<file path="config.mk">
export PLATFORM = asap7
export DESIGN_NAME = inst_fetch
export DESIGN_NICKNAME = d
export VERILOG_FILES = /design/src/rtl/inst_fetch_pkg.sv /design/src/rtl/inst_fetch.sv
export SDC_FILE = /design/constraint.sdc
export NUM_CORES = 1
export LEC_CHECK = 0
export BUFFER_PORTS_ARGS = -buffer_cell BUFx2_ASAP7_75t_R
export CAP_MARGIN = 30
export CORE_AREA = 2 2 16.8 17
export CORNER = WC
export DETAILED_ROUTE_END_ITERATION = 10
export DIE_AREA = 0 0 18.8 19
export PLACE_DENSITY = 0.75
export SETUP_SLACK_MARGIN = 40.0
export SYNTH_ARGS = -nofsm -noshare
export SYNTH_HDL_FRONTEND = slang
export SYNTH_SLANG_ARGS = --single-unit
</file>
<file path="constraint.sdc">
# times in ps, capacitances in fF
create_clock -name clk -period 490 [get_ports clk]
set_input_delay 24.5 -clock clk [delete_from_list [all_inputs] [get_ports clk]]
set_output_delay 24.5 -clock clk [all_outputs]
set_load 2 [all_outputs]
</file>
<file path="src/rtl/inst_fetch_pkg.sv">
// Shared fetch-path definitions: bus widths, reset/enable polarities and helpers.
package inst_fetch_pkg;

    localparam int unsigned INST_ADDR_W = 32;
    localparam int unsigned INST_W      = 32;
    localparam int unsigned BYTE_W      = 8;

    localparam logic [INST_W-1:0] ZERO_WORD    = '0;
    localparam logic              RST_ENABLE   = 1'b1;
    localparam logic              TRUE_V       = 1'b1;
    localparam logic              FALSE_V      = 1'b0;
    localparam logic              WRITE_ENABLE = 1'b1;

    // Force a fetch address onto a word boundary.
    function automatic logic [INST_ADDR_W-1:0] align_word(input logic [INST_ADDR_W-1:0] addr);
        return {addr[INST_ADDR_W-1:2], 2'b00};
    endfunction

endpackage

</file>
<file path="src/rtl/inst_fetch.sv">
// Instruction fetch: icache lookup, byte-serial refill from memory, cache commit.
module inst_fetch
    import inst_fetch_pkg::*;
#(
    parameter logic [INST_ADDR_W-1:0] RESET_PC = 32'h0000_0000
) (
    input  logic                   clk,
    input  logic                   rst,
    input  logic                   stall_i,
    input  logic                   branch_taken_i,
    input  logic [INST_ADDR_W-1:0] branch_target_i,
    input  logic [INST_W-1:0]      icache_inst_i,
    output logic [INST_ADDR_W-1:0] icache_pc_o,
    output logic                   icache_pc_valid_o,
    output logic                   icache_we_o,
    output logic [INST_W-1:0]      icache_inst_o,
    output logic                   mem_req_o,
    output logic [INST_ADDR_W-1:0] mem_addr_o,
    input  logic [BYTE_W-1:0]      mem_data_i,
    input  logic                   mem_ack_i,
    output logic [INST_ADDR_W-1:0] if_pc_o,
    output logic [INST_W-1:0]      if_inst_o,
    output logic                   if_valid_o
);

    typedef enum logic [1:0] {
        LOOKUP = 2'd0,
        FILL   = 2'd1,
        COMMIT = 2'd2
    } state_t;

    state_t                 state;
    logic [INST_ADDR_W-1:0] pc;
    logic [1:0]             byte_cnt;
    logic [INST_W-1:0]      buffer;

    // Cache/memory handshake outputs, decoded from state and gated off during reset.
    always_comb begin
        icache_pc_o       = pc;
        icache_pc_valid_o = FALSE_V;
        icache_we_o       = ~WRITE_ENABLE;
        icache_inst_o     = ZERO_WORD;
        mem_req_o         = FALSE_V;
        mem_addr_o        = '0;
        if (rst != RST_ENABLE) begin
            case (state)
                LOOKUP: icache_pc_valid_o = TRUE_V;
                FILL: begin
                    mem_req_o  = TRUE_V;
                    mem_addr_o = pc + INST_ADDR_W'(byte_cnt);
                end
                COMMIT: begin
                    icache_pc_valid_o = TRUE_V;
                    icache_we_o       = WRITE_ENABLE;
                    icache_inst_o     = buffer;
                end
                default: ;
            endcase
        end
    end

    // Fetch FSM plus PC, refill buffer and delivered-instruction registers.
    always_ff @(posedge clk) begin
        if (rst == RST_ENABLE) begin
            state      <= LOOKUP;
            pc         <= RESET_PC;
            byte_cnt   <= 2'd0;
            buffer     <= ZERO_WORD;
            if_valid_o <= FALSE_V;
            if_pc_o    <= '0;
            if_inst_o  <= ZERO_WORD;
        end else if (branch_taken_i) begin
            // Redirect wins over everything, including an ack arriving this cycle.
            state      <= LOOKUP;
            pc         <= align_word(branch_target_i);
            byte_cnt   <= 2'd0;
            buffer     <= ZERO_WORD;
            if_valid_o <= FALSE_V;
        end else begin
            case (state)
                LOOKUP: begin
                    if (icache_inst_i != ZERO_WORD) begin
                        if (!stall_i) begin
                            if_valid_o <= TRUE_V;
                            if_pc_o    <= pc;
                            if_inst_o  <= icache_inst_i;
                            pc         <= pc + INST_ADDR_W'(4);
                        end
                    end else begin
                        // A miss starts the refill even while downstream is stalled.
                        state    <= FILL;
                        byte_cnt <= 2'd0;
                        buffer   <= ZERO_WORD;
                        if (!stall_i) begin
                            if_valid_o <= FALSE_V;
                        end
                    end
                end
                FILL: begin
                    if (!stall_i) begin
                        if_valid_o <= FALSE_V;
                    end
                    if (mem_ack_i) begin
                        buffer[{byte_cnt, 3'b000} +: BYTE_W] <= mem_data_i;
                        byte_cnt <= byte_cnt + 2'd1;
                        if (byte_cnt == 2'd3) begin
                            state <= COMMIT;
                        end
                    end
                end
                COMMIT: begin
                    if (!stall_i) begin
                        if_valid_o <= FALSE_V;
                    end
                    state <= LOOKUP;
                end
                default: state <= LOOKUP;
            endcase
        end
    end

endmodule
</file>
<file path="asap7_excerpts/config.mk">
# Some lines of asap7/config.mk
# A value set with ?= is a default, which the design's own settings replace.
export DONT_USE_CELLS          = *x1p*_ASAP7* *xp*_ASAP7*
export DONT_USE_CELLS          += SDF* ICG*
export PLACE_DENSITY ?= 0.60
export MIN_ROUTING_LAYER       ?= M2
export MIN_CLK_ROUTING_LAYER   ?= M4
export MAX_ROUTING_LAYER       ?= M7
</file>
<file path="asap7_excerpts/tech.lef">
# Some lines of asap7/lef/asap7_tech_1x_201209.lef
LAYER M2
  TYPE ROUTING ;
  DIRECTION HORIZONTAL ;
  WIDTH 0.018 ;
  PITCH 0.045 0.036 ;
END M2
LAYER M3
  TYPE ROUTING ;
  DIRECTION VERTICAL ;
  PITCH 0.036 ;
  WIDTH 0.018 ;
END M3
LAYER M4
  TYPE ROUTING ;
  DIRECTION HORIZONTAL ;
  PITCH 0.048 ;
  WIDTH 0.024 ;
END M4
LAYER M5
  TYPE ROUTING ;
  DIRECTION VERTICAL ;
  PITCH 0.048 ;
  WIDTH 0.024 ;
END M5
LAYER M6
  TYPE ROUTING ;
  DIRECTION HORIZONTAL ;
  PITCH 0.064 ;
  WIDTH 0.032 ;
END M6
LAYER M7
  TYPE ROUTING ;
  DIRECTION VERTICAL ;
  PITCH 0.064 ;
  WIDTH 0.032 ;
  TYPE ROUTING ;
  DIRECTION VERTICAL ;
END M7
# Some lines of asap7/lef/asap7sc7p5t_28_R_1x_220121a.lef
SITE asap7sc7p5t
  CLASS CORE ;
  SIZE 0.054 BY 0.270 ;
END asap7sc7p5t
</file>
<file path="asap7_excerpts/setRC.tcl">
# Some lines of asap7/setRC.tcl
# kohm/um and fF/um, for estimates until the routed wires are extracted.
set_layer_rc -layer M2 -resistance 4.62311E-02 -capacitance 1.84542E-01
set_layer_rc -layer M3 -resistance 3.63251E-02 -capacitance 1.53955E-01
set_layer_rc -layer M4 -resistance 2.03083E-02 -capacitance 1.89434E-01
set_layer_rc -layer M5 -resistance 1.93005E-02 -capacitance 1.71593E-01
set_layer_rc -layer M6 -resistance 1.18619E-02 -capacitance 1.76146E-01
set_layer_rc -layer M7 -resistance 1.25311E-02 -capacitance 1.47030E-01
set_wire_rc -signal -resistance 3.23151E-02 -capacitance 1.73323E-01
set_wire_rc -clock -resistance 5.13971E-02 -capacitance 1.44549E-01
</file>
<file path="asap7_excerpts/cells.lib">
/* Excerpt of the cell library that the flow read, with its values unchanged. Cells: for some kinds
   of gate, the type with the most total area after synthesis (run 1). Some cells of the worst setup
   path after layout (run 1) are included. Delay tables are given for some arcs of that path, cut to
   the rows and columns near its slews and loads. All files have the units and conditions of the
   first. Everything else is left out. */
/* asap7/lib/NLDM/asap7sc7p5t_INVBUF_RVT_SS_nldm_220122.lib.gz */
library (asap7sc7p5t_INVBUF_RVT_SS_nldm_211120) {
  delay_model : table_lookup;
  capacitive_load_unit (1,ff);
  leakage_power_unit : "1pW";
  time_unit : "1ps";
  voltage_unit : "1V";
  nom_temperature : 100;
  nom_voltage : 0.63;
  operating_conditions (PVT_0P63V_100C) {
    process : 1;
    temperature : 100;
    voltage : 0.63;
  }
  lu_table_template (delay_template_7x7_x1) {
    variable_1 : input_net_transition;
    variable_2 : total_output_net_capacitance;
  }
  cell (BUFx2_ASAP7_75t_R) {
    area : 0.0729;
    leakage_power () {
      value : 1885.9;
    }
    pin (Y) {
      direction : output;
      function : "A";
      max_capacitance : 92.16;
    }
    pin (A) {
      direction : input;
      capacitance : 0.5065;
    }
  }
  cell (BUFx3_ASAP7_75t_R) {
    area : 0.08748;
    pin (Y) {
      direction : output;
      function : "A";
      max_capacitance : 92.16;
      timing () {
        related_pin : "A";
        timing_sense : positive_unate;
        timing_type : combinational;
        cell_fall (delay_template_7x7_x1) {
          index_1 ("20, 40, 80, 160");
          index_2 ("1.44, 2.88, 5.76");
          values ( \
            "30.0864, 33.4763, 39.1304", \
            "37.0392, 40.4033, 46.0787", \
            "47.6339, 51.3206, 57.2445", \
            "61.529, 65.5229, 72.0153" \
          );
        }
      }
    }
    pin (A) {
      direction : input;
      capacitance : 0.587707;
    }
  }
}
/* asap7/lib/NLDM/asap7sc7p5t_OA_RVT_SS_nldm_211120.lib.gz */
library (asap7sc7p5t_OA_RVT_SS_nldm_211120) {
  cell (OA211x2_ASAP7_75t_R) {
    area : 0.11664;
    leakage_power () {
      value : 2244.72;
    }
    pin (Y) {
      direction : output;
      function : "(A1 * B * C) + (A2 * B * C)";
      max_capacitance : 92.16;
    }
    pin (A1) {
      direction : input;
      capacitance : 0.452518;
    }
    pin (A2) {
      direction : input;
      capacitance : 0.481403;
    }
    pin (B) {
      direction : input;
      capacitance : 0.364942;
    }
    pin (C) {
      direction : input;
      capacitance : 0.375156;
    }
  }
}
/* asap7/lib/NLDM/asap7sc7p5t_SEQ_RVT_SS_nldm_220123.lib */
library (asap7sc7p5t_SEQ_RVT_SS_nldm_220123) {
  lu_table_template (delay_template_7x7) {
    variable_1 : input_net_transition;
    variable_2 : total_output_net_capacitance;
  }
  cell (DFFHQNx1_ASAP7_75t_R) {
    area : 0.2916;
    leakage_power () {
      value : 3148.24;
    }
    pin (QN) {
      direction : output;
      function : "IQN";
      max_capacitance : 46.08;
      timing () {
        related_pin : "CLK";
        timing_sense : non_unate;
        timing_type : rising_edge;
        cell_fall (delay_template_7x7) {
          index_1 ("20, 40, 80");
          index_2 ("1.44, 2.88");
          values ( \
            "82.6789, 95.7604", \
            "89.5065, 102.591", \
            "100.137, 113.216" \
          );
        }
      }
    }
    pin (CLK) {
      direction : input;
      capacitance : 0.446638;
    }
    pin (D) {
      direction : input;
      capacitance : 0.524726;
    }
    ff (IQN,IQNN) {
      clocked_on : "CLK";
      next_state : "!D";
    }
  }
}
/* asap7/lib/NLDM/asap7sc7p5t_SIMPLE_RVT_SS_nldm_211120.lib.gz */
library (asap7sc7p5t_SIMPLE_RVT_SS_nldm_211120) {
  lu_table_template (delay_template_7x7_x1) {
    variable_1 : input_net_transition;
    variable_2 : total_output_net_capacitance;
  }
  cell (AND4x1_ASAP7_75t_R) {
    area : 0.10206;
    pin (Y) {
      direction : output;
      function : "(A * B * C * D)";
      max_capacitance : 46.08;
      timing () {
        related_pin : "D";
        timing_sense : positive_unate;
        timing_type : combinational;
        cell_fall (delay_template_7x7_x1) {
          index_1 ("10, 20, 40, 80");
          index_2 ("0.72, 1.44, 2.88");
          values ( \
            "25.2459, 29.3739, 36.844", \
            "28.7944, 32.9311, 40.3888", \
            "35.5116, 39.6802, 47.1452", \
            "45.2377, 49.5984, 57.2879" \
          );
        }
      }
    }
    pin (A) {
      direction : input;
      capacitance : 0.553061;
    }
    pin (B) {
      direction : input;
      capacitance : 0.510941;
    }
    pin (C) {
      direction : input;
      capacitance : 0.507309;
    }
    pin (D) {
      direction : input;
      capacitance : 0.526481;
    }
  }
  cell (OR3x1_ASAP7_75t_R) {
    area : 0.08748;
    pin (Y) {
      direction : output;
      function : "(A) + (B) + (C)";
      max_capacitance : 46.08;
      timing () {
        related_pin : "A";
        timing_sense : positive_unate;
        timing_type : combinational;
        cell_fall (delay_template_7x7_x1) {
          index_1 ("20, 40, 80");
          index_2 ("1.44, 2.88, 5.76");
          values ( \
            "48.7517, 57.772, 73.2835", \
            "54.2611, 63.2867, 78.7947", \
            "64.1409, 73.3708, 89.0467" \
          );
        }
      }
      timing () {
        related_pin : "C";
        timing_sense : positive_unate;
        timing_type : combinational;
        cell_fall (delay_template_7x7_x1) {
          index_1 ("10, 20");
          index_2 ("0.72, 1.44, 2.88");
          values ( \
            "44.2832, 49.8127, 58.8612", \
            "46.2898, 51.8108, 60.8392" \
          );
        }
      }
    }
    pin (A) {
      direction : input;
      capacitance : 0.549179;
    }
    pin (B) {
      direction : input;
      capacitance : 0.510903;
    }
    pin (C) {
      direction : input;
      capacitance : 0.511424;
    }
  }
}
</file>
## After elaboration in Yosys (flattened, before gate mapping)

Index checks and enable logic that the tools add are counted.

| cells by class | value |
|---|---|
| add/subtract/negate cells | 4 |
| equality and inequality tests | 8 |
| shift-type cells | 2 |
| muxes and demuxes | 29 |
| bitwise gates (word level) | 2 |
| reduce and logical (&&, ||, !) cells | 15 |

Operator list:

| cell | number |
|---|---|
| $mux 32 | 10 |
| $pmux 32 s2 | 1 |
| $add 32x2->32 | 1 |
| $add 32x3->32 const B | 1 |
| $bwmux 32 | 1 |
| $reduce_bool 32->1 | 1 |
| $shift 8x7->32 const A | 1 |
| $shiftx 8x7->32 | 1 |
| $reduce_and 3->1 | 4 |
| $mux 2 | 5 |
| $mux 1 | 9 |
| $pmux 2 s2 | 2 |
| $reduce_bool 2->1 | 4 |
| $neg 5->7 | 1 |
| $ne 2x2->1 const B | 3 |
| $reduce_or 2->1 | 3 |
| $eq 2x2->1 const B | 2 |
| $reduce_and 4->1 | 1 |
| $ne 3x3->1 const B | 1 |
| $add 2x1->2 const B | 1 |
| $eq 2x1->1 const B | 1 |
| $logic_not 2->1 | 1 |
| $ne 2x1->1 const B | 1 |
| $not 1->1 | 2 |
| other kinds (2) | 2 |

| word-level totals | value |
|---|---|
| bits in registers | 133 |
| output and inout bits | 164 |
| word-level logic and storage cells | 68 |

## Depth between registers and ports, before layout

Gate-level depths: netlist (run 1).

| logic depth | value |
|---|---|
| depth in word-level cells | 5 |
| gate-level depth with buffers | 9 |

## Least setup slack after synthesis (run 1)

No wires, ideal clock.

| path | value |
|---|---|
| kind | register -> register |
| from | register pc[4] (netlist: icache_pc_o[4]) |
| to | register pc[27] (netlist: icache_pc_o[27]) |
| library setup time | 28.5 ps |
| arrival | 488.6 ps |
| slack | -27.1 ps |
| stages on the path, launching flop included | 9 |
| buffers on the path | 2 |
| clock period less this slack | 517.1 ps |
| cell sequence | DFFHQNx1 OR4x1 OR5x1 BUFx3 OR3x1 BUFx6f OR4x1 XNOR2x1 OA21x2 |

| between the ends | value |
|---|---|
| longest elaborated chain between the ends | 5 |

RTL lines:

| item | line | RTL |
|---|---|---|
| from (decl) | inst_fetch.sv:33 | `logic [INST_ADDR_W-1:0] pc;` |
| from (signal assigned) | inst_fetch.sv:75 | `pc <= align_word(branch_target_i);` |
| from (signal assigned) | inst_fetch.sv:87 | `pc <= pc + INST_ADDR_W'(4);` |
| $add 32x3->32 | inst_fetch.sv:87 |  |
| $mux 32 | inst_fetch.sv:83 | `if (!stall_i) begin` |
| $mux 32 | inst_fetch.sv:82 | `if (icache_inst_i != ZERO_WORD) begin` |
| $mux 32 | inst_fetch.sv:80 | `case (state)` |
| $mux 32 | inst_fetch.sv:72 | `end else if (branch_taken_i) begin` |

Every way passes these cells. The select of a mux whose other input is x is not followed.
A chain may end at the register's enable or synchronous reset.

## Worst setup path after layout (run 1)

| path | value |
|---|---|
| from | register pc[5] (netlist: icache_pc_o[5]) |
| to | register pc[26] (netlist: icache_pc_o[26]) |

Same word-level chain as after synthesis.

## The excerpt's cells in the synthesized netlist (run 1)

Cells by type:

| cell | number | area (um^2) |
|---|---|---|
| DFFHQNx1 | 129 | 37.616 |
| BUFx2 | 142 | 10.352 |
| OA211x2 | 69 | 8.048 |
| OR3x1 | 26 | 2.274 |
| AND4x1 | 6 | 0.612 |
| BUFx3 | 2 | 0.175 |
| other types (25) | 515 | 43.405 |
| all cells | 889 | 102.483 |

## Cell delays on the worst setup path of the routed design (run 1)

Loads are pin plus wire capacitance. Wire resistance can move a delay away from a plain table lookup.

| launch | value |
|---|---|
| kind | register -> register |
| clock arrival at the launching flip-flop | 127.6 ps |

Arc by arc:

| cell | pins | edges | wire delay to the input (ps) | input transition (ps) | load capacitance (fF) | cell delay (ps) |
|---|---|---|---|---|---|---|
| DFFHQNx1 | CLK -> QN | rise -> fall | 0.0 | 23.0 | 1.55 | 84.6 |
| OR4x1 | B -> Y | fall -> fall | 0.2 | 41.2 | 1.54 | 67.4 |
| OR5x1 | A -> Y | fall -> fall | 0.2 | 31.2 | 2.62 | 79.1 |
| OR3x1 | A -> Y | fall -> fall | 0.5 | 47.5 | 3.35 | 67.4 |
| BUFx3 | A -> Y | fall -> fall | 0.5 | 46.3 | 2.78 | 41.8 |
| OR4x1 | D -> Y | fall -> fall | 0.1 | 17.8 | 0.76 | 59.6 |
| AND4x1 | D -> Y | fall -> fall | 0.1 | 24.1 | 0.66 | 29.8 |
| OR3x1 | C -> Y | fall -> fall | 0.1 | 14.9 | 0.75 | 45.5 |

| at the end point | value |
|---|---|
| arrival | 604.8 ps |
| data required time | 603.5 ps |
| slack | -1.3 ps |

==> results of run 1 <==
cells in the final DEF, fill, tap and decap left out, drive strengths merged:
master   synthesis  layout
BUF            145     521
INV            140     147
DFFHQN         129     129
NOR2            82      82
AO21            71      71
OA211           69      69
AND2            38      38
AO32            33      33
OR4             28      28
OR3             26      26
AND3            23      23
OA21            17      17
AOI21           16      16
OR2             10      10
OAI21            9       9
NAND2            8       8
AND5             8       8
XNOR2            7       7
AOI22            6       6
AND4             6       6
AO221            5       5
OR5              4       4
TIELO            1       4
AO22             3       3
CKINVDC          0       2
NOR3             2       2
AOI211           1       1
AO31             1       1
NAND3            1       1
worst register-to-register path, stage by stage (launching register included):
cell,delay (ps)
DFFHQNx1,85
OR4x1,68
OR5x1,79
OR3x1,68
BUFx3,42
OR4x1,60
AND4x1,30
OR3x1,46
area by class of cell:
| cell class | count | area, um2 | share of cell area (%) |
|---|---|---|---|
| Tap cell | 108 | 3.15 | 2.15 |
| Multi-Input combinational cell | 474 | 50.9 | 34.8 |
| Inverter | 140 | 6.24 | 4.26 |
| Clock inverter | 9 | 1.33 | 0.906 |
| Clock buffer | 23 | 5.21 | 3.55 |
| Sequential cell | 129 | 37.6 | 25.7 |
| Timing Repair Buffer | 498 | 41.8 | 28.5 |
| Tie cell | 4 | 0.175 | 0.119 |
power by group through the flow:
stage	Clock (mW)	Combinational (mW)	Sequential (mW)
after floorplan	0	0.0652	0.273
after global placement	0	0.0892	0.272
after detailed placement	0	0.0897	0.272
after CTS	0.300	0.108	0.264
after global routing	0.308	0.117	0.265
final	0.299	0.113	0.265
registers in the layout (all words and copies together), names as in the netlist:
register / flops
if_inst_o: 32
byte_cnt: 2
buffer: 32
icache_pc_o: 30
if_pc_o: 30
if_valid_o: 1
state: 2
metrics by stage:
| stage | utilization (%) | setup TNS, ps | instance area (um2) |
|---|---|---|---|
| after floorplan | - | -43.1 | 103 |
| after global placement | 54.0 | 0 | 116 |
| after detailed placement | 54.0 | 0 | 116 |
| after CTS | 64.0 | 0 | 138 |
| after global routing | 68.1 | -29.4 | 146 |
| final | 68.1 | -2.26 | 146 |
what timing repair did:
item,in CTS,in global routing
resized for setup,71,137
pin swaps,7,17
setup buffers,7,5
endpoints found under the setup margin,76,134
cloned,4,2
hold buffers,171,27
hold endpoints to repair,99,27
cell families after synthesis:
logic type,Yosys count
DFF,129
buffers and inverters,285
AOI/OAI and AO/OA,231
other,1
xor gates and xnor gates,7
and+or+nand+nor,236
final timing paths:
path	endpoint	slack, ps	cells after the start
setup / recovery	icache_pc_o[26]	-1	7
hold / removal	icache_pc_o[20]	2	5
setup reg to reg	icache_pc_o[26]	-1	7
hold reg to reg	state[0]	101	1
routing by layer:
metal / vias to the layer above / GRT usage, % / wire [um]
M7: - / 0 / 0
M6: 0 / 0 / 0
M5: 0 / 4.45 / 210
M4: 193 / 3.80 / 412
M3: 838 / 20.5 / 1590
M2: 5055 / 20.8 / 1060
M1: 3678 / - / -
==> reports/summary.txt, run 1 <==
status - complete, but fails checks
failing checks - setup timing
number of DRC markers in iteration 0 - 268
Fin Hold WS - 2.11 ps
Residual DRC - 0
area grow syn2layout - 42.9%
Netlist cell types - 31
CTS root buffer - BUFx4
num rows - 54
CP Capture Type - register
proportion of layout cells with a drive suffix above 1 - 56.8%
Layout Nets - 1,341
largest family of logic cells by synthesized area - compound AO/OA/AOI/OAI gates
Overall Global Routing Usage - 10.1%
drt wl/cell - 2.36 um
full die area - 357 um2
post-synth top area share - 36.7%
global-route wire length before repair - 4620 um
vias - 9,764
Startpoint Class - register
initial core utilization - 47.7%
max-slew violations - 0
Yosys Warn Count - 1
top_reg_cell synth - DFFHQNx1
slew at the pin with the worst max-slew slack - 230 ps
Worst-Skew Late Latency - 128 ps
Static Leak - 2190 nW
crit path DAT - 605 ps
Reg-to-Reg Start - icache_pc_o[5]
Comb pwr share - 16.7%
area share of fa/ha/maj cells after synthesis - 0%
Hold Vio Cnt, Final - 0
Worst path top cell family by delay - simple AND/OR/NAND/NOR gates
RSZ-0062 raised after global routing - true
largest net degree at the start of global routing - 49
register area share after synthesis - 36.7%
post-synthesis simple-gate area fraction - 21.2%
drt total wl - 3270 um
Post-synth top cells - BUFx2 (142), INVx1 (140), DFFHQNx1 (129)
CTS Buf Count - 17
Clock Sinks - 129
clock buffer depth - 2
Final period util - 100%
Critical path origin - icache_pc_o[5]
Power Internal - 503 uW
Max-slew headroom - 28.2%
Overflow after GRT - 0
maxcap violations - 0
post-route minimum period - 491 ps
PortBufs - 234
core area - 215 um2
htree depth - 4
fmax - 2.04 GHz
net switching power - 171 uW
RD Place Congestion - 0.575
hpwl dp - 2180 um
Worst Path Max Fanout - 4
Area contributors post-synth - DFFHQNx1 (37%), BUFx2 (10%), OA211x2 (7.9%)
Finished Layout Cells - 1,385
Worst Path Required - 604 ps
Syn Std Cell Area - 102 um2
Final setup viols - 2
Hold Startpoint - branch_target_i[20]
Inst Count DP - 1,137
Clk network pwr share - 44.2%
cells along the critical path - OR4x1, OR5x1, OR3x1, BUFx3, OR4x1, AND4x1, OR3x1
maximum vdd drop - 1.99 mV
WS Path Type - register to register
asr flop ratio synth - 0%
most frequent cell after synthesis - BUFx2
hold crit path type - input port to register
TritonRoute pass-1 iters - 4
crit path buf inv count - 1
Detail Route Antenna Nets - 0
die width - 18.8 um
CTS clk-pin slew, worst paths - 23 ps
Synth area leader - DFFHQNx1
DR vias/cell - 7.05
Syn Area/Cell - 0.115 um2
CP max stage delay - 85 ps
diode count - 0
Die Ht - 19 um
slowest CP cell - DFFHQNx1
Net Sw Frac - 25.3%
fillers - 971
Worst Slack Setup Final - -1.26 ps
xor-xnor portion of the synthesized cell area - 1.12%
Mapped Cells - 889
flops & latches, synth - 129
Compound-Gate Fraction of Synth Area - 24.6%
Place WS - 8.88 ps
CTS tree - done
part of the power in registers - 39.2%
skew final - 11.2 ps
# IOs - 241
power per cell area - 4620 nW/um2
Total Power - 676 uW
vias in the first global route - 8,544
(Power assumes the default switching activity.)
==> run 2: changes to the inputs <==
CORE_AREA = 1 1 15.8 16   (was 2 2 16.8 17)
DIE_AREA = 0 0 16.8 17   (was 0 0 18.8 19)
==> run 2 against run 1 <==
Effect of this change: the flow finishes with violations (hold timing); maximum frequency is 2.2% higher; wire length is 6.2% lower; count of clock-buffer cells in the layout is 2 lower; final area is 0.33% higher; clock skew is 2.7 ps lower; clock power is 7.0% lower; hold slack worse by 2.9 ps; die area is 20% lower; critical path depth stayed put; critical path type unchanged.
==> reports/summary.txt, run 2 (synthesized netlist as in run 1, its figures left out) <==
status - complete, but fails checks (unchanged)
failing checks - hold timing (was setup timing)
Worst path top cell family by delay - simple AND/OR/NAND/NOR gates (unchanged)
slew at the pin with the worst max-slew slack - 247 ps (was 230 ps)
Final period util - 98.1% (was 100%)
Hold Startpoint - rst (was branch_target_i[20])
crit path DAT - 574 ps (was 605 ps)
Startpoint Class - register (unchanged)
Worst Slack Setup Final - 9.55 ps (was -1.26 ps)
global-route wire length before repair - 4400 um (was 4620 um)
# IOs - 241 (unchanged)
WHS Path Cells - 3 (was 5)
full die area - 286 um2 (was 357 um2)
DR vias/cell - 7.11 (was 7.05)
commonest non-fill, non-tap cells in the layout - BUFx2 (410), INVx1 (136), DFFHQNx1 (129) (was BUFx2 (409), INVx1 (135), DFFHQNx1 (128))
maximum vdd drop - 2.24 mV (was 1.99 mV)
CP Capture Type - register (unchanged)
Finished Layout Cells - 1,381 (was 1,385)
Residual DRC - 0 (unchanged)
Reg2Reg Depth - 7 (unchanged)
max-slew violations - 0 (unchanged)
CTS root buffer - BUFx4 (unchanged)
Max-slew headroom - 22.8% (was 28.2%)
vias - 9,813 (was 9,764)
Fin Hold WS - -0.819 ps (was 2.11 ps)
maxcap violations - 0 (unchanged)
Static Leak - 2220 nW (was 2190 nW)
largest net degree at the start of global routing - 51 (was 49)
Most common cell on crit path - OR4x1
Worst-Skew Late Latency - 124 ps (was 128 ps)
proportion of layout cells with a drive suffix above 1 - 56.9% (was 56.8%)
drt wl/cell - 2.22 um (was 2.36 um)
TritonRoute pass-1 iters - 4 (unchanged)
clock buffer depth - 2 (unchanged)
die width - 16.8 um (was 18.8 um)
cell depth of the worst setup path - 7 (unchanged)
CTS tree - done (unchanged)
Clock Sinks - 129 (unchanged)
num rows - 55 (was 54)
Critical path origin - icache_pc_o[12] (was icache_pc_o[5])
fmax - 2.08 GHz (was 2.04 GHz)
RSZ-0062 raised after global routing - true (unchanged)
drt total wl - 3060 um (was 3270 um)
CTS Buf Count - 17 (unchanged)
Overflow after GRT - 0 (unchanged)
commonest non-fill, non-tap cell in the layout - BUFx2 (unchanged)
Place WS - 9.30 ps (was 8.88 ps)
skew final - 8.48 ps (was 11.2 ps)
diode count - 0 (unchanged)
Reg-to-Reg Start - icache_pc_o[12] (was icache_pc_o[5])
slowest CP cell - DFFHQNx1 (unchanged)
hold crit path type - input port to register (unchanged)
PortBufs - 234 (unchanged)
htree depth - 4 (unchanged)
CTS clk-pin slew, worst paths - 23 ps (about the same)
Hold Vio Cnt, Final - 1 (was 0)
CP max stage delay - 84 ps (was 85 ps)
Worst Path Required - 583 ps (was 604 ps)
core area - 219 um2 (was 215 um2)
biggest regs - buffer x32, if_inst_o x32 (unchanged)
final setup TNS - 0 ps (was -2.26 ps)
area grow syn2layout - 43.3% (was 42.9%)
Total Power - 652 uW (was 676 uW)
Die Ht - 17 um (was 19 um)
crit path buf inv count - 1 (unchanged)
initial core utilization - 46.8% (was 47.7%)
vias in the first global route - 8,940 (was 8,544)
Final setup viols - 0 (was 2)
hpwl dp - 1970 um (was 2180 um)
post-route minimum period - 480 ps (was 491 ps)
Layout Nets - 1,335 (was 1,341)
Worst Path Max Fanout - 7 (was 4)
WS Path Type - register to register (unchanged)
RD Place Congestion - 0.583 (was 0.575)
fillers - 1,022 (was 971)
cells along the critical path - OR4x1, OR4x1, OR3x2, BUFx6f, OA21x2, OR3x1, AOI21x1 (was OR4x1, OR5x1, OR3x1, BUFx3, OR4x1, AND4x1, OR3x1)
Detail Route Antenna Nets - 0 (unchanged)
number of DRC markers in iteration 0 - 240 (was 268)
Overall Global Routing Usage - 12.0% (was 10.1%)
power per cell area - 4440 nW/um2 (was 4620 nW/um2)
Inst Count DP - 1,143 (was 1,137)
[run 2: cell types whose count changed in the layout (fill, tap and decap cells not counted), sizes merged]
cell	change
BUF	-8
INV	+2
[run 2: what timing repair did]
| item | in CTS | in global routing |
|---|---|---|
| cloned | 7 | 0 |
| hold buffers | 166 | 8 |
| pin swaps | 6 | 11 |
| gates resized for setup | 79 | 137 |
| hold endpoints to repair | 99 | 8 |
| setup buffers | 16 | 9 |
| setup endpoints to repair | 78 | 88 |
[run 2: metal layers]
layer  wire length (um)  part of all wire, %  track usage, %
M2                 1010                   33            25.5
M3                 1550                   51            24.9
M4                  332                   11            3.44
M5                  165                  5.4            4.35
M6                    0                    0               0
M7                    0                    0               0
[run 2: final cells by class]
type	instances	area [um2]	area share, %
Clock inverter	11	1.47	1.00
Sequential cell	129	37.6	25.6
Timing Repair Buffer	492	42.3	28.8
Inverter	140	6.24	4.25
Tap cell	110	3.21	2.18
Tie cell	4	0.175	0.119
Multi-Input combinational cell	474	51.4	35.0
Clock buffer	21	4.56	3.11
[run 2: path summary, 6_finish.rpt]
kind / slack (ps) / end
setup reg to reg: 10 / icache_pc_o[25]
setup / recovery: 10 / icache_pc_o[25]
hold / removal: -0.8 / icache_pc_o[30]
hold reg to reg: 129 / buffer[30]
[run 2: report_power, final]
group	switching, mW	leakage, nW	total (mW)	internal [mW]
sequential	0.00535	346	0.265	0.259
combinational	0.0519	1760	0.110	0.0562
clock	0.113	113	0.278	0.164
[run 2: stage by stage]
stage	hold WS, ps	cell area, um2	utilization (%)
2_1_floorplan	27.8	103	-
3_3_place_gp	62.8	117	53.3
3_5_place_dp	63.9	117	53.3
4_1_cts	0.229	139	63.3
5_1_grt	-0.644	147	67.1
6_report	-0.819	147	67.1
[run 2: tightest hold or removal path, delay by kind of cell]
kind / cells / cell delay (ps)
buffers and inverters: 2 / 88
AO/OA/AOI/OAI: 1 / 27
==> run 3: changes to the inputs <==
CELL_PAD_IN_SITES_DETAIL_PLACEMENT = 0   (was unset)
CELL_PAD_IN_SITES_GLOBAL_PLACEMENT = 2   (was unset)
CORE_AREA = 1 1 19.9 20.1   (was 1 1 15.8 16)
DIE_AREA = 0 0 20.9 21.1   (was 0 0 16.8 17)
PLACE_DENSITY = 0.76   (was 0.75)
==> run 3 against run 2 <==
Effect of this change: the flow now finishes without violations; global-route usage down 3.0 points; via count down 2.2%; non-clock buffer count rose by 25; clock skew rose by 0.29 ps; utilization shrank 25 points; combinational power grew 4%; largest cell class unchanged; first-iteration DRC count shrank 18%; register-to-register slack is essentially flat; hold slack gained 7.9 ps; maximum frequency barely moved.
==> reports/summary.txt, run 3 (synthesized netlist as in run 1, its figures left out) <==
DR vias/cell - 6.68 (was 7.11)
power per cell area - 4480 nW/um2 (was 4440 nW/um2)
global-route wire length before repair - 4910 um (was 4400 um)
Inst Count DP - 1,172 (was 1,143)
Max-slew headroom - 31.2% (was 22.8%)
Overflow after GRT - 0 (unchanged)
vias in the first global route - 8,897 (was 8,940)
proportion of layout cells with a drive suffix above 1 - 58.7% (was 56.9%)
WS Path Type - register to register (unchanged)
Place WS - 4.61 ps (was 9.30 ps)
Comb pwr share - 16.9% (was 16.8%)
Reg2Reg Depth - 7 (unchanged)
Worst Slack Setup Final - 9.61 ps (was 9.55 ps)
fmax - 2.08 GHz (about the same)
post-route minimum period - 480 ps (about the same)
maxcap violations - 0 (unchanged)
CP Capture Type - register (unchanged)
Final setup viols - 0 (unchanged)
CTS root buffer - BUFx4 (unchanged)
largest net degree at the start of global routing - 67 (was 51)
clock buffer depth - 2 (unchanged)
maximum vdd drop - 2.04 mV (was 2.24 mV)
DR WL M4 - 302 um (was 332 um)
Worst-Skew Late Latency - 126 ps (was 124 ps)
TritonRoute pass-1 iters - 4 (unchanged)
Worst Path Required - 594 ps (was 583 ps)
die width - 20.9 um (was 16.8 um)
vias - 9,594 (was 9,813)
reg-to-reg slack, setup - 10 ps (about the same)
post-layout util - 42.2% (was 67.1%)
slew at the pin with the worst max-slew slack - 220 ps (was 247 ps)
part of the power in registers - 39.2% (was 40.6%)
drt total wl - 3350 um (was 3060 um)
Final period util - 98.0% (was 98.1%)
Overall Global Routing Usage - 8.97% (was 12.0%)
Reg-to-Reg Start - icache_pc_o[5] (was icache_pc_o[12])
core area - 356 um2 (was 219 um2)
status - completed (was complete, but fails checks)
commonest non-fill, non-tap cell in the layout - BUFx2 (unchanged)
CTS Buf Count - 17 (unchanged)
Static Leak - 2290 nW (was 2220 nW)
Worst Setup EP - icache_pc_o[26] (was icache_pc_o[25])
Hold Vio Cnt, Final - 0 (was 1)
Clock Sinks - 129 (unchanged)
Finished Layout Cells - 1,436 (was 1,381)
area grow syn2layout - 46.8% (was 43.3%)
Layout Nets - 1,360 (was 1,335)
Die Ht - 21.1 um (was 17 um)
Residual DRC - 0 (unchanged)
Power Internal - 503 uW (was 479 uW)
PortBufs - 234 (unchanged)
CTS tree - done (unchanged)
WL M2 - 1360 um (was 1010 um)
# IOs - 241 (unchanged)
DR WL M3 - 1550 um (about the same)
design area - 150 um2 (was 147 um2)
RR Endpoint - icache_pc_o[26] (was icache_pc_o[25])
initial core utilization - 28.8% (was 46.8%)
placed cell areas - 117 um2 (about the same)
hold crit path type - input port to register (unchanged)
Total Power - 674 uW (was 652 uW)
diode count - 0 (unchanged)
Hold Startpoint - icache_inst_i[25] (was rst)
fillers - 1,900 (was 1,022)
number of DRC markers in iteration 0 - 196 (was 240)
Clk network pwr share - 43.9% (was 42.6%)
full die area - 441 um2 (was 286 um2)
max-slew violations - 0 (unchanged)
hpwl dp - 2300 um (was 1970 um)
net switching power - 168 uW (was 171 uW)
CTS clk-pin slew, worst paths - 24 ps (was 23 ps)
Detail Route Antenna Nets - 0 (unchanged)
Net Sw Frac - 25.0% (was 26.2%)
Critical path origin - icache_pc_o[5] (was icache_pc_o[12])
num rows - 70 (was 55)
RSZ-0062 raised after global routing - true (unchanged)
commonest non-fill, non-tap cells in the layout - BUFx2 (423), INVx1 (134), DFFHQNx1 (129) (was BUFx2 (410), INVx1 (136), DFFHQNx1 (129))
RD Place Congestion - 0.567 (was 0.583)
htree depth - 4 (unchanged)
crit path DAT - 584 ps (was 574 ps)
drt wl/cell - 2.33 um (was 2.22 um)
biggest regs - buffer x32, if_inst_o x32 (unchanged)
skew final - 8.77 ps (was 8.48 ps)
Worst Path Max Fanout - 6 (was 7)
Startpoint Class - register (unchanged)
==> run 3: per-stage QoR <==
stage,setup TNS [ps],hold WS (ps)
after floorplan,-43.1,27.8
after global placement,0,63.5
after detailed placement,0,63.6
after CTS,0,0.380
after global routing,-34.6,0.407
final,0,7.12
==> run 3: repair_timing <==
item	CTS	global route
gates cloned	3	2
pin swaps	8	24
hold buffers	199	5
hold endpoints to repair	99	5
resized for setup	99	142
setup buffers	8	15
setup endpoints to repair	81	93
==> run 3: power by group through the flow <==
| stage | combinational [mW] | clock [mW] | sequential [mW] |
|---|---|---|---|
| finish | 0.114 | 0.296 | 0.264 |
| global route | 0.120 | 0.309 | 0.265 |
| CTS | 0.113 | 0.299 | 0.264 |
| detailed placement | 0.0914 | 0 | 0.272 |
| global placement | 0.0912 | 0 | 0.272 |
| floorplan | 0.0652 | 0 | 0.273 |
==> run 3: worst max-delay path, stage by stage (launching register included) <==
cell      delay [ps]
DFFHQNx1          83
OR4x1             64
OR5x1             84
OR3x2             77
BUFx3             40
NOR2x1            19
AND5x1            62
OR3x1             27
==> run 3: routing by layer <==
metal  track usage, %  vias up  share of wire (%)
M3               16.9      578                 46
M2               20.9     5135                 41
M7                  0        -                  0
M5               3.17        2                4.1
M1                  -     3717                  -
M4               3.11      162                9.0
M6                  0        0                  0
==> run 3: final cells by class <==
type	instances	area (um2)	area share (%)
Clock buffer	24	5.32	3.54
Clock inverter	8	0.671	0.446
Inverter	140	6.28	4.18
Multi-Input combinational cell	474	52.2	34.7
Sequential cell	129	37.6	25.0
Tap cell	140	4.08	2.71
Tie cell	4	0.175	0.116
Timing Repair Buffer	517	44.2	29.3
==> run 3: worst min-delay path by stage <==
stage                                  to  slack [ps]  cells past startpoint
after floorplan                  state[1]          28                      1
after global placement    icache_pc_o[25]          63                      3
after detailed placement  icache_pc_o[25]          64                      3
after CTS                   if_inst_o[19]         0.4                      4
after global routing        if_inst_o[25]         0.4                      4
final                       if_inst_o[25]           7                      4
